### src/rtl/amount_display_pkg.sv
// Shared types and seven-segment encoding for the amount display driver.
// Segment patterns are active-low, bit order g..a.
package amount_display_pkg;

  typedef enum logic [1:0] {
    IDLE,
    CONVERT,
    LOAD
  } state_t;

  localparam logic [6:0] SEG_0     = 7'b1000000;
  localparam logic [6:0] SEG_1     = 7'b1111001;
  localparam logic [6:0] SEG_2     = 7'b0100100;
  localparam logic [6:0] SEG_3     = 7'b0110000;
  localparam logic [6:0] SEG_4     = 7'b0011001;
  localparam logic [6:0] SEG_5     = 7'b0010010;
  localparam logic [6:0] SEG_6     = 7'b0000010;
  localparam logic [6:0] SEG_7     = 7'b1111000;
  localparam logic [6:0] SEG_8     = 7'b0000000;
  localparam logic [6:0] SEG_9     = 7'b0010000;
  localparam logic [6:0] SEG_BLANK = 7'b1111111;

  function automatic logic [6:0] bcd_to_segments(input logic [3:0] nibble);
    logic [6:0] seg;
    case (nibble)
      4'd0:    seg = SEG_0;
      4'd1:    seg = SEG_1;
      4'd2:    seg = SEG_2;
      4'd3:    seg = SEG_3;
      4'd4:    seg = SEG_4;
      4'd5:    seg = SEG_5;
      4'd6:    seg = SEG_6;
      4'd7:    seg = SEG_7;
      4'd8:    seg = SEG_8;
      4'd9:    seg = SEG_9;
      default: seg = SEG_BLANK;
    endcase
    return seg;
  endfunction

endpackage

### src/rtl/bin_to_bcd_serial.sv
// Serial double-dabble converter: captures a changed amount, clamps it to the
// largest displayable value and publishes the BCD result atomically.
module bin_to_bcd_serial #(
  parameter int AMOUNT_WIDTH = 14,
  parameter int DIGIT_COUNT  = 4
) (
  input  logic                     clock,
  input  logic                     reset,
  input  logic [AMOUNT_WIDTH-1:0]  amount,
  output logic                     busy,
  output logic [4*DIGIT_COUNT-1:0] bcd
);
  import amount_display_pkg::*;

  localparam int BCD_W = 4 * DIGIT_COUNT;
  localparam int CNT_W = $clog2(AMOUNT_WIDTH + 1);
  localparam logic [63:0] MAX_VAL = 64'(10 ** DIGIT_COUNT) - 64'd1;

  state_t                  state_q, state_d;
  logic [AMOUNT_WIDTH-1:0] captured_q, captured_d;
  logic [AMOUNT_WIDTH-1:0] shift_q, shift_d;
  logic [BCD_W-1:0]        acc_q, acc_d;
  logic [CNT_W-1:0]        count_q, count_d;
  logic [BCD_W-1:0]        bcd_q, bcd_d;
  logic                    busy_q, busy_d;

  logic [AMOUNT_WIDTH-1:0]       clamped;
  logic [BCD_W-1:0]              adjusted;
  logic [BCD_W+AMOUNT_WIDTH-1:0] shifted;

  always_comb begin
    clamped = amount;
    if (64'(amount) > MAX_VAL) clamped = AMOUNT_WIDTH'(MAX_VAL);

    adjusted = acc_q;
    for (int i = 0; i < DIGIT_COUNT; i++) begin
      if (adjusted[4*i +: 4] >= 4'd5) adjusted[4*i +: 4] = adjusted[4*i +: 4] + 4'd3;
    end
    shifted = {adjusted, shift_q} << 1;

    state_d    = state_q;
    captured_d = captured_q;
    shift_d    = shift_q;
    acc_d      = acc_q;
    count_d    = count_q;
    bcd_d      = bcd_q;
    busy_d     = busy_q;

    case (state_q)
      IDLE: begin
        busy_d = 1'b0;
        // Compare against the raw captured amount so a saturated input does not retrigger forever.
        if (amount != captured_q) begin
          captured_d = amount;
          shift_d    = clamped;
          acc_d      = '0;
          count_d    = CNT_W'(AMOUNT_WIDTH);
          busy_d     = 1'b1;
          state_d    = CONVERT;
        end
      end
      CONVERT: begin
        busy_d  = 1'b1;
        acc_d   = shifted[BCD_W+AMOUNT_WIDTH-1 -: BCD_W];
        shift_d = shifted[AMOUNT_WIDTH-1:0];
        count_d = count_q - CNT_W'(1);
        if (count_q == CNT_W'(1)) state_d = LOAD;
      end
      LOAD: begin
        busy_d  = 1'b1;
        bcd_d   = acc_q;
        state_d = IDLE;
      end
      default: begin
        busy_d  = 1'b0;
        state_d = IDLE;
      end
    endcase
  end

  always_ff @(posedge clock or posedge reset) begin
    if (reset) begin
      state_q    <= IDLE;
      captured_q <= '0;
      shift_q    <= '0;
      acc_q      <= '0;
      count_q    <= '0;
      bcd_q      <= '0;
      busy_q     <= 1'b0;
    end else begin
      state_q    <= state_d;
      captured_q <= captured_d;
      shift_q    <= shift_d;
      acc_q      <= acc_d;
      count_q    <= count_d;
      bcd_q      <= bcd_d;
      busy_q     <= busy_d;
    end
  end

  assign busy = busy_q;
  assign bcd  = bcd_q;

endmodule

### src/rtl/amount_display_driver.sv
// Multiplexed active-low seven-segment driver for the dispensed amount.
// Define AMOUNT_DISPLAY_BLANK_EN to blank leading zeros.
module amount_display_driver #(
  parameter int DIGIT_COUNT    = 4,
  parameter int AMOUNT_WIDTH   = 14,
  parameter int REFRESH_CYCLES = 50000
) (
  input  logic                    clock,
  input  logic                    reset,
  input  logic [AMOUNT_WIDTH-1:0] total_amount_in_ml,
  input  logic                    current_state,
  output logic [6:0]              segments_n,
  output logic                    dp_n,
  output logic [DIGIT_COUNT-1:0]  digit_enable_n,
  output logic                    busy
);
  import amount_display_pkg::*;

  localparam int REF_W = (REFRESH_CYCLES > 1) ? $clog2(REFRESH_CYCLES) : 1;
  localparam int IDX_W = (DIGIT_COUNT > 1) ? $clog2(DIGIT_COUNT) : 1;

  logic [4*DIGIT_COUNT-1:0] display_bcd;
  logic [REF_W-1:0]         refresh_count_q, refresh_count_d;
  logic [IDX_W-1:0]         digit_index_q, digit_index_d;
  logic [6:0]               segments_q, segments_d;
  logic                     dp_q, dp_d;
  logic [DIGIT_COUNT-1:0]   enable_q, enable_d;
  logic [DIGIT_COUNT-1:0]   blank;
  logic [3:0]               nibble;

  bin_to_bcd_serial #(
    .AMOUNT_WIDTH(AMOUNT_WIDTH),
    .DIGIT_COUNT (DIGIT_COUNT)
  ) u_conv (
    .clock (clock),
    .reset (reset),
    .amount(total_amount_in_ml),
    .busy  (busy),
    .bcd   (display_bcd)
  );

`ifdef AMOUNT_DISPLAY_BLANK_EN
  always_comb begin
    logic seen;
    seen  = 1'b0;
    blank = '0;
    for (int i = DIGIT_COUNT - 1; i > 0; i--) begin
      if (display_bcd[4*i +: 4] != 4'd0) seen = 1'b1;
      blank[i] = ~seen;
    end
  end
`else
  assign blank = '0;
`endif

  always_comb begin
    refresh_count_d = refresh_count_q + REF_W'(1);
    digit_index_d   = digit_index_q;
    if (refresh_count_q == REF_W'(REFRESH_CYCLES - 1)) begin
      refresh_count_d = '0;
      if (digit_index_q == IDX_W'(DIGIT_COUNT - 1)) digit_index_d = '0;
      else digit_index_d = digit_index_q + IDX_W'(1);
    end

    // All three outputs come from the same index so the enable and pattern never skew.
    nibble     = display_bcd[4*int'(digit_index_q) +: 4];
    segments_d = blank[digit_index_q] ? SEG_BLANK : bcd_to_segments(nibble);
    enable_d   = ~(DIGIT_COUNT'(1) << digit_index_q);
    dp_d       = ~((digit_index_q == '0) && current_state);
  end

  always_ff @(posedge clock or posedge reset) begin
    if (reset) begin
      refresh_count_q <= '0;
      digit_index_q   <= '0;
      segments_q      <= SEG_0;
      dp_q            <= 1'b1;
      enable_q        <= ~DIGIT_COUNT'(1);
    end else begin
      refresh_count_q <= refresh_count_d;
      digit_index_q   <= digit_index_d;
      segments_q      <= segments_d;
      dp_q            <= dp_d;
      enable_q        <= enable_d;
    end
  end

  assign segments_n     = segments_q;
  assign dp_n           = dp_q;
  assign digit_enable_n = enable_q;

endmodule

### config.mk
export PLATFORM = ihp-sg13g2
export DESIGN_NAME = amount_display_driver
export DESIGN_NICKNAME = d
export VERILOG_FILES = /design/src/rtl/amount_display_pkg.sv /design/src/rtl/bin_to_bcd_serial.sv /design/src/rtl/amount_display_driver.sv
export SDC_FILE = /design/constraint.sdc
export NUM_CORES = 1
export LEC_CHECK = 0
export BUFFER_PORTS_ARGS = -buffer_cell sg13g2_buf_2
export CAP_MARGIN = 20
export CORE_ASPECT_RATIO = 0.8
export CORE_MARGIN = 25
export CORE_UTILIZATION = 30
export DETAILED_ROUTE_END_ITERATION = 10
export PLACE_DENSITY = 0.54
export SYNTH_ARGS = -nofsm -noshare
export SYNTH_HDL_FRONTEND = slang
export SYNTH_SLANG_ARGS = --single-unit
### constraint.sdc
create_clock -name clock -period 2.43 [get_ports clock]
set_clock_uncertainty 0.2 [all_clocks]
set_input_delay 0.1215 -clock clock [delete_from_list [all_inputs] [get_ports clock]]
set_output_delay 0.1215 -clock clock [all_outputs]
set_load 0.005 [all_outputs]
; Word level (Yosys, flattened, before mapping)
; Memories as Yosys holds them, arrays and structs flattened. A register that Yosys moved wholly into a read port is not among the register bits.
; Index checks and enable logic that the tools add are counted.
[op_classes]
eq_ne = 8
bitwise_logic = 2
order_cmp = 5
addsub = 7
muxes = 18
reduce_logical = 8
shift = 2
[op_table]
columns = operator, count
row1 = $mux W16, 2
row2 = $pmux W16 S2, 1
row3 = $mux W14, 2
row4 = $pmux W14 S2, 1
row5 = $add A16 B1 Y16 const B, 1
row6 = $eq A16 B16 Y1 const B, 1
row7 = $ge A4 B3 Y1 const B, 4
row8 = $mux W4, 4
row9 = $shiftx A16 B5 Y4, 1
row10 = $gt A14 B14 Y1 const B, 1
row11 = $ne A14 B14 Y1, 1
row12 = $add A4 B2 Y4 const B, 3
row13 = $pmux W4 S2, 1
row14 = $mux W2, 3
row15 = $reduce_and A2 Y1, 3
row16 = $eq A2 B2 Y1 const B, 2
row17 = $eq A4 B1 Y1 const B, 1
row18 = $logic_not A2 Y1, 2
row19 = $ne A2 B1 Y1 const B, 2
row20 = $not A4 Y4, 1
row21 = $pmux W2 S2, 1
row22 = $shl A1 B2 Y4 const A, 1
row23 = $sub A4 B1 Y4 const B, 1
row24 = $add A3 B2 Y3 const B, 1
row25 = other kinds (9), 9
[word_totals]
out_inout_bits = 13
input_bits = 17
regBits = 90
rom_bits = 112
n_memories = 1
wordCells = 62
[memory_table]
columns = name, words, word_bits, rd, rd_ports_with_merged_regs, wr, line
row1 = (name not given), 16, 7, 1, 1, 0, amount_display_pkg.sv:25  ; case (nibble)

; Longest topological paths before layout
; Gate-level depths: netlist of the first run.
[logic_depth]
depth_word = 4
depth_mapped = 9
ltp_nobuf = 5

; Cells and area by module
; Synthesis of the first run repeated with hierarchy kept, for this count alone.
[unflattened]
cells_unflattened = 414
hier_area_um2 = 8436.6
[by_module_without_submodules]
columns = mod, cells_each, seq_area_each_um2, area_each_um2, n_inst
row1 = bin_to_bcd_serial, 290, 3282.2, 5932.7, 1
row2 = amount_display_driver, 124, 1469.7, 2503.9, 1

; Least setup slack after synthesis of the first run
; Ideal clock, no wire load.
[synth_timing]
path_kind = reg-to-reg
start = register u_conv.captured_q[10]
end = register u_conv.captured_q[1]
t_arrival_ps = 1127
setup_time_ps = 122
stages_incl_launch_ff = 9
required_ps = 2108
path_buffers = 3
synth_period_minus_slack_ps = 1448
path_slack_ps = 982
path_cell_list = dfrbpq_1 > xor2_1 > nor4_2 > nand4_1 > buf_4 > o21ai_1 > buf_8 > buf_16 > mux2_1
[synth_between]
elab_chain_cells = 2
[synth_lines]
columns = item, line
row1 = from (decl), bin_to_bcd_serial.sv:20  ; logic [AMOUNT_WIDTH-1:0] captured_q, captured_d;
row2 = from (signal assigned), bin_to_bcd_serial.sv:92  ; captured_q <= captured_d;
row3 = $ne A14 B14 Y1, bin_to_bcd_serial.sv:53  ; if (amount != captured_q) begin
row4 = $reduce_and A2 Y1 (no source line), --
; No other way between the ends.
; A chain may end at the register's enable or synchronous reset.

; Final worst setup path of the first run
[layout_timing]
start = input total_amount_in_ml[4]
end = register u_conv.captured_q[11]
[layout_between]
elab_chain_cells = 2
[layout_lines]
columns = item, line
row1 = from (decl), amount_display_driver.sv:10  ; input logic [AMOUNT_WIDTH-1:0] total_amount_in_ml,
row2 = $ne A14 B14 Y1, bin_to_bcd_serial.sv:53
row3 = $reduce_and A2 Y1 (no source line), --
; No other way between the ends.

==> flow_summary.ini, run 1 <==
[timing]
fin_crit_sh_pct = 78.6
rsz0062_at_grt = false
tightest_slew_ns = 0.386
fmax_ghz = 0.523
drv_fanout = 1
relSlewSlack_pct = 84.6
slew_violations = 0
finalSetupViolCount = 0
fin_crit_ns = 1.91
layout_setup_ws_ns = 0.519
whs_ns = 0.0838
fin_setup_tns_ns = 0
finalHoldViolCount = 0

[detailed_routing]
post-route-drc-count = 0
wirelength_mm = 13.9
metal3WireLength_mm = 6.27
drt_iter0_drc = 182
via_count = 3246
metal2Wirelength_mm = 7.53
vias_per_cell = 6.14
wl_per_cell_um = 26.3
ant_nets = 0
dr.pass1.iters = 5
wl_metal4_um = 104

[placement]
place_ws_ns = 0.603
place_inst = 481
gp_congestion = 0.459
port_buffers = 29
hpwl_mm = 10.3

[layout]
antennaDiodeCount = 0
drive_gt1_share_pct = 10.8
nFillCells = 1729
instances_no_fill = 529
layout_commonest_cell = dfrbpq_1
seq_area_sq_um = 4750
multi_input_comb_area_sq_um = 3290
nets = 533
areaGrowthSynthToFinish_pct = 15.5
final_cell_mix = dfrbpq_1, inv_1, mux2_1

[floorplanning]
dieArea_sq_um = 48000
die_w_um = 239
io_pins = 30
chipHeight_um = 201
tapcell.inserted = 0
num_rows = 39
start_util_pct = 30.8
coreArea_sq_um = 27700

[global_routing]
overflow = 0
grt_pass1_wl_mm = 23.0
grt_pass1_vias = 3540
antenna_found_initial = 0
grt_usage_pct = 4.11
grt_max_degree = 17

[power_and_ir_drop]
power.total_w = 0.00593
power_density_nw_per_um2 = 601
ir_worst_vdd_mv = 8.15
leakage_nw = 1180

[synth]
synth_area_per_cell_sq_um = 19.4
ys_warn_count = 1
synth.distinct_cells = 32
synthCells = 440
seq_area_frac_synth_pct = 55.6
synth_top_cell_area_share_pct = 55.6
syn_area_sq_um = 8540
yosysTopAreaCell = dfrbpq_1
synth-seq-cells = 97
synth_area_leaders = dfrbpq_1, mux2_1, o21ai_1
synth.net_count = 457

[cts]
cts_tree = built
clk_path_buf_depth = 2
numCtsBuffers = 17
cts_setup_buffers = 0
clk_latency_ns = 0.30
h-tree-depth = 4
clk_pin_slew_ns = 0.03
clock_sinks = 97
cts-root-buf = buf_8

[run]
cap_violations = 0

[worst_setup_path]
critPathRequiredTime_ns = 2.41
startpoint_type = input port
critPathKind = in2reg
end_kind = flip-flop
arrival_ns = 1.89
critPathMaxFanout = 8

[status]
violations = max-fanout violations
outcome = finished with violations

[hold_path]
hold_class = reg2reg
worst max-delay path, stage by stage:
cell	delay, ns
dlygate4sd3_1	0.36
buf_2	0.10
xor2_1	0.13
nor4_2	0.19
nand4_1	0.33
o21ai_1	0.20
buf_1	0.24
mux2_2	0.23
registers in the layout (all words and copies together), names as in the netlist:
signal and cells:
u_conv.acc_q 16, segments_n 7, u_conv.state_q 2, u_conv.busy 1, refresh_count_q 16, dp_n 1
digit_enable_n 4, u_conv.captured_q 14, digit_index_q 2, u_conv.bcd 16, u_conv.count_q 4, u_conv.shift_q 14
cell type report:
| cell class | count | share of cell area (%) |
|---|---|---|
| flip-flops and latches | 97 | 48.1 |
| multi-input cells | 281 | 33.4 |
| repair buffers | 78 | 7.79 |
| clock buffers | 17 | 7.59 |
| inverters | 41 | 2.26 |
| clock inverters | 15 | 0.827 |
kinds of logic (layout without fill, tap and decap cells):
family | after synthesis | after routing | synth area share (%)
buffers and inverters | 62 | 151 | 5.82
multiplexers | 49 | 49 | 11.4
XOR/XNOR | 30 | 30 | 5.10
flip-flops | 97 | 97 | 55.6
AND/OR/NAND/NOR | 127 | 127 | 13.5
AO/OA/AOI/OAI | 75 | 75 | 8.53
Yosys cell counts, drive strengths merged:
master / number
nand3b: 1
inv: 41
nand2: 28
mux4: 4
nand4: 7
and4: 3
mux2: 45
or3: 2
o21ai: 39
and2: 9
nand3: 7
nor2: 32
or2: 6
xnor2: 21
a22oi: 13
or4: 2
nor3: 6
a21oi: 16
nor4: 9
nand2b: 8
a21o: 7
buf: 21
nor2b: 7
dfrbpq: 97
xor2: 9
report_power, final:
part	total, W	internal [W]	switching [W]
clock network	0.00150	0.00100	0.000493
logic	0.00127	0.000655	0.000610
registers	0.00317	0.00292	0.000243
per-layer routing:
| metal | share of wire [%] | global-route usage [%] | up-vias |
|---|---|---|---|
| Metal5 | 0 | 0 | - |
| Metal4 | 0.75 | 0 | 0 |
| Metal3 | 45 | 6.64 | 42 |
| Metal2 | 54 | 10.2 | 1460 |
| Metal1 | - | - | 1744 |
final timing paths:
path,slack (ns),cells after the start,endpoint,from
worst max register to register,0.61,6,u_conv.captured_q[11],u_conv.captured_q[4]
worst max-delay path,0.52,8,u_conv.captured_q[11],total_amount_in_ml[4]
worst min-delay path,0.08,1,refresh_count_q[3],refresh_count_q[3]
worst min register to register,0.08,1,refresh_count_q[3],refresh_count_q[3]
max in group asynchronous,1.00,6,refresh_count_q[1],reset
min in group asynchronous,0.33,3,u_conv.bcd[1],reset
per-stage QoR:
stage	utilization [%]	area, sq um
2_1_floorplan	-	8540
3_3_place_gp	31.6	8780
3_5_place_dp	31.6	8780
4_1_cts	35.6	9870
5_1_grt	35.6	9870
6_report	35.6	9870
repair_timing:
action,in CTS,in global routing
gates resized for setup,0,0
hold buffers,16,0
endpoints found under the hold margin,32,0
Note: power is estimated with default switching activity, not from simulation.
==> run 2: changes to the inputs <==
- ABC_AREA: default -> 1
- clock period: 2.43 -> 1.9 ns (I/O delays scaled with it)
==> run 2 against run 1 <==
Net effect: the flow still finishes with violations (max-fanout violations); critical path depth up 4; area after synthesis fell by 4.1%; sequential power is 26% higher; critical path type unchanged; register-to-register slack got worse by 0.34 ns; sequential cell count is the same; largest cell class unchanged.
==> flow_summary.ini, run 2 <==
[synth]
synth_area_per_cell_sq_um = 16.0
synthFlopType = dfrbpq_1
synthCells = 511
yosysTopAreaCell = dfrbpq_1
synth.most_common_cell = dfrbpq_1
seq_area_frac_synth_pct = 58.0
synth.net_count = 528
ys_warn_count = 1
ys_top_cells_by_count = dfrbpq_1, inv_1, nand2_1
synth_top_cell_area_share_pct = 58.0
syn_area_sq_um = 8200
synth-seq-cells = 97
synth.distinct_cells = 26
synth_area_leaders = dfrbpq_1, o21ai_1, nand2_1

[timing]
slew_violations = 0
fin_setup_tns_ns = 0
fin_crit_sh_pct = 89.1
relSlewSlack_pct = 88.5
fin_crit_ns = 1.69
tightest_slew_ns = 0.288
rsz0062_at_grt = false
fmax_ghz = 0.591
drv_fanout = 1
finalHoldViolCount = 0
finalSetupViolCount = 0

[placement]
port_buffers = 29
gp_congestion = 0.495
place_area_sq_um = 8670
hpwl_mm = 10.6
place_inst = 567

[cts]
numCtsBuffers = 17
h-tree-depth = 4
clk_path_buf_depth = 2
clk_pin_slew_ns = 0.03
cts_tree = built
cts-root-buf = buf_8
clock_sinks = 97
clk_latency_ns = 0.30

[layout]
antennaDiodeCount = 0
nets = 619
layout_commonest_cell = inv_1
instances_no_fill = 615
drive_gt1_share_pct = 9.92
fin_area_sq_um = 9770
nFillCells = 1689
areaGrowthSynthToFinish_pct = 19.2
fin_util_pct = 36.9
final_cell_mix = inv_1, dfrbpq_1, nand2_1

[floorplanning]
io_pins = 30
start_util_pct = 31.0
die_w_um = 235
dieArea_sq_um = 46500
tapcell.inserted = 0
chipHeight_um = 198
coreArea_sq_um = 26500
num_rows = 38

[power_and_ir_drop]
ir_worst_vdd_mv = 5.70
leakage_nw = 1100
power_density_nw_per_um2 = 751
power.total_w = 0.00733

[detailed_routing]
post-route-drc-count = 0
vias_per_cell = 5.83
dr.pass1.iters = 4
wl_per_cell_um = 22.7
ant_nets = 0
via_count = 3588
wirelength_mm = 13.9
drt_iter0_drc = 170

[worst_setup_path]
end_kind = flip-flop
critPathKind = in2reg
reg2reg_slack_ns = 0.27
critPathRequiredTime_ns = 1.86
critPathMaxFanout = 8
startpoint_type = input port
arrival_ns = 1.65

[global_routing]
grt_max_degree = 17
overflow = 0
grt_pass1_wl_mm = 23.4
grt_usage_pct = 4.29
antenna_found_initial = 0
grt_pass1_vias = 3875

[run]
cap_violations = 0

[status]
outcome = finished with violations
violations = max-fanout violations

[hold_path]
hold_class = reg2reg
## run 2: kinds of logic (layout without fill, tap and decap cells)
| group | after synthesis | after routing | synth area share [%] |
|---|---|---|---|
| AND/OR/NAND/NOR | 178 | 178 | 17.9 |
| AO/OA/AOI/OAI | 115 | 115 | 13.5 |
| buffers and inverters | 103 | 207 | 7.24 |
| flip-flops | 97 | 97 | 58.0 |
| XOR/XNOR | 14 | 14 | 2.48 |
| multiplexers | 4 | 4 | 0.886 |
## run 2: where the power goes
group,internal (W),switching [W],total (W)
combinational,0.000590,0.000828,0.00142
clock,0.00128,0.000629,0.00191
sequential,0.00374,0.000262,0.00400
## run 2: path summary, 6_finish.rpt
path	to	from	depth (start not counted)
worst max-delay path	u_conv.acc_q[9]	total_amount_in_ml[0]	12
worst min register to register	refresh_count_q[1]	refresh_count_q[1]	1
min in group asynchronous	u_conv.shift_q[12]	reset	3
worst max register to register	u_conv.acc_q[9]	u_conv.captured_q[5]	10
worst min-delay path	refresh_count_q[1]	refresh_count_q[1]	1
max in group asynchronous	u_conv.shift_q[3]	reset	6
## run 2: timing repair
item / in CTS / in global routing
endpoints found under the hold margin: 39 / 0
setup buffers: 0 / 0
hold buffers: 16 / 0
endpoints found under the setup margin: 0 / 2
resized for setup: 0 / 1
## run 2: final cells by class
type | count | area (sq um) | area share [%]
Multi-Input combinational cell | 311 | 2860 | 29.3
Clock inverter | 15 | 81.6 | 0.836
Sequential cell | 97 | 4750 | 48.6
Clock buffer | 17 | 749 | 7.67
Timing Repair Buffer | 89 | 855 | 8.75
Inverter | 86 | 470 | 4.81
## run 2: metal layers
metal | wire (um) | up-vias | GRT usage (%) | part of all wire [%]
Metal4 | 151 | 0 | 0 | 1.1
Metal2 | 7420 | 1618 | 10.4 | 53
Metal5 | 0 | - | 0 | 0
Metal1 | - | 1928 | - | -
Metal3 | 6380 | 42 | 7.12 | 46
## run 2: worst max-delay path, cell delays in order
cell and delay, ns:
dlygate4sd3_1 0.36, buf_2 0.08, inv_1 0.05, nor2_1 0.05
nor4_2 0.19, and3_1 0.15, nand4_1 0.14, nand2_1 0.07
buf_1 0.15, buf_1 0.18, nand2_1 0.07, o21ai_1 0.05
## run 2: stage by stage
step	setup WS, ns	hold slack, ns
floorplan	0.331	-0.0151
global placement	0.264	0.0524
detailed placement	0.221	0.0565
CTS	0.151	0.0801
global route	0.0615	0.0783
finish	0.207	0.0823
==> run 3: changes to the inputs <==
- clock period: 1.9 -> 2.1 ns (I/O delays scaled with it)
==> run 3 against run 2 <==
Net effect: global-route usage decreased by 0.14 points; sequential share of layout area increased by 0.28 points; utilization decreased by 0.21 points; clock-buffer cell count unchanged; critical endpoint is now u_conv.count_q[2]; via count decreased by 0.64%; register-to-register slack improved by 0.06 ns; clock power decreased by 9%; the run still ends with max-fanout violations unresolved; non-clock buffer count decreased by 6; highest routed layer unchanged.
==> flow_summary.ini, run 3 (synthesis gave the netlist of run 2 again) <==
[status]
outcome = finished with violations
violations = max-fanout violations

[timing]
finalHoldViolCount = 0
fmax_ghz = 0.561
relSlewSlack_pct = 86.8
fin_crit_sh_pct = 84.9
tightest_slew_ns = 0.331
rsz0062_at_grt = false
fin_crit_ns = 1.78
drv_fanout = 1
slew_violations = 0
fin_setup_tns_ns = 0
finalSetupViolCount = 0

[floorplanning]
dieArea_sq_um = 46500
coreArea_sq_um = 26500
num_rows = 38
start_util_pct = 31.0
tapcell.inserted = 0
chipHeight_um = 198
io_pins = 30
die_w_um = 235

[global_routing]
grt_max_degree = 17
antenna_found_initial = 0
overflow = 0
grt_pass1_vias = 3738
grt_usage_pct = 4.15
grt_pass1_wl_mm = 22.5

[detailed_routing]
metal2Wirelength_mm = 7.02
dr.pass1.iters = 4
post-route-drc-count = 0
wirelength_mm = 13.7
wl_metal4_um = 185
wl_per_cell_um = 22.4
metal3WireLength_mm = 6.46
top_layer = Metal4
via_count = 3565
drt_iter0_drc = 189
vias_per_cell = 5.85
ant_nets = 0

[worst_setup_path]
cpMaxStageDelayCell = dlygate4sd3_1
reg2reg_slack_ns = 0.33
end_kind = flip-flop
critPathKind = in2reg
critPathMaxFanout = 8
crit_start = total_amount_in_ml[0]
cp_common_cell = inv_1
timing.rr.start = refresh_count_q[0]
startpoint_type = input port
path_cells = dlygate4sd3_1, buf_2, inv_1, nor2_1, nor4_1, and3_1, nand4_1, nand2_1, inv_1, buf_4, buf_1, o21ai_1
critPathRequiredTime_ns = 2.06
arrival_ns = 1.75
max_stage_delay_ns = 0.36

[cts]
clock_sinks = 97
cts-root-buf = buf_8
clk_path_buf_depth = 2
numCtsBuffers = 17
cts_setup_buffers = 0
clk_latency_ns = 0.30
clk_pin_slew_ns = 0.03
h-tree-depth = 4
cts_tree = built

[hold_path]
hold_start = refresh_count_q[0]
hold_class = reg2reg

[placement]
port_buffers = 29
gp_congestion = 0.494
hpwl_mm = 10.4

[layout]
drive_gt1_share_pct = 9.20
areaGrowthSynthToFinish_pct = 18.5
nets = 613
nFillCells = 1691
fin_util_pct = 36.7
layout_commonest_cell = inv_1
final_cell_mix = inv_1, dfrbpq_1, nand2_1
antennaDiodeCount = 0

[power_and_ir_drop]
ir_worst_vdd_mv = 9.76
power_density_nw_per_um2 = 681
leakage_nw = 1100

[run]
cap_violations = 0
[run 3: cell count changes in the layout (fill, tap and decap cells not counted)]
cell    previous run  this run
buf_4              0         1
nor4_2             1         0
buf_1             38        36
buf_2             35        30
nor4_1             2         3
[run 3: path summary, 6_finish.rpt]
check,cells after the start,endpoint
max,12,u_conv.count_q[2]
min,1,refresh_count_q[0]
max reg2reg,9,refresh_count_q[15]
min reg2reg,1,refresh_count_q[0]
max in group asynchronous,5,u_conv.shift_q[0]
min in group asynchronous,3,u_conv.captured_q[7]
[run 3: what timing repair did]
action | in CTS | in global routing
hold buffers | 16 | 0
resized for setup | 0 | 0
hold endpoints to repair | 30 | 0
[run 3: worst max-delay path, delay by kind of cell]
kind / cells / cell delay [ns]
buffers and inverters: 6 / 0.88
and+or+nand+nor: 5 / 0.67
AOI/OAI and AO/OA: 1 / 0.10
[run 3: routing by layer]
| metal | global-route usage [%] | vias to the layer above |
|---|---|---|
| Metal5 | 0 | - |
| Metal4 | 0.0471 | 0 |
| Metal1 | - | 1924 |
| Metal2 | 9.56 | 1597 |
| Metal3 | 7.22 | 44 |
[run 3: layout make-up]
class,instances,area [sq um],area share [%]
sequential,97,4750,48.9
timing repair buffer,83,809,8.33
clock buffer,17,749,7.72
clock inverter,15,81.6,0.841
inverter,86,470,4.84
multi-input combinational,311,2850,29.3
[run 3: report_power, final]
| part | internal, W | switching [W] |
|---|---|---|
| clock network | 0.00116 | 0.000568 |
| registers | 0.00338 | 0.000231 |
| logic | 0.000526 | 0.000747 |
| total | 0.00507 | 0.00155 |
[run 3: metrics by stage]
step	worst slack, ns	hold slack [ns]	total power, W	cell area, sq um	std cells
4_1_cts	0.271	0.0834	0.00667	9710	609
5_1_grt	0.0773	0.0907	0.00697	9710	609
3_5_place_dp	0.336	0.0690	0.00489	8620	561
2_1_floorplan	0.531	-0.00511	0.00450	8200	511
3_3_place_gp	0.394	0.0632	0.00485	8620	561
6_report	0.317	0.0800	0.00661	9710	609
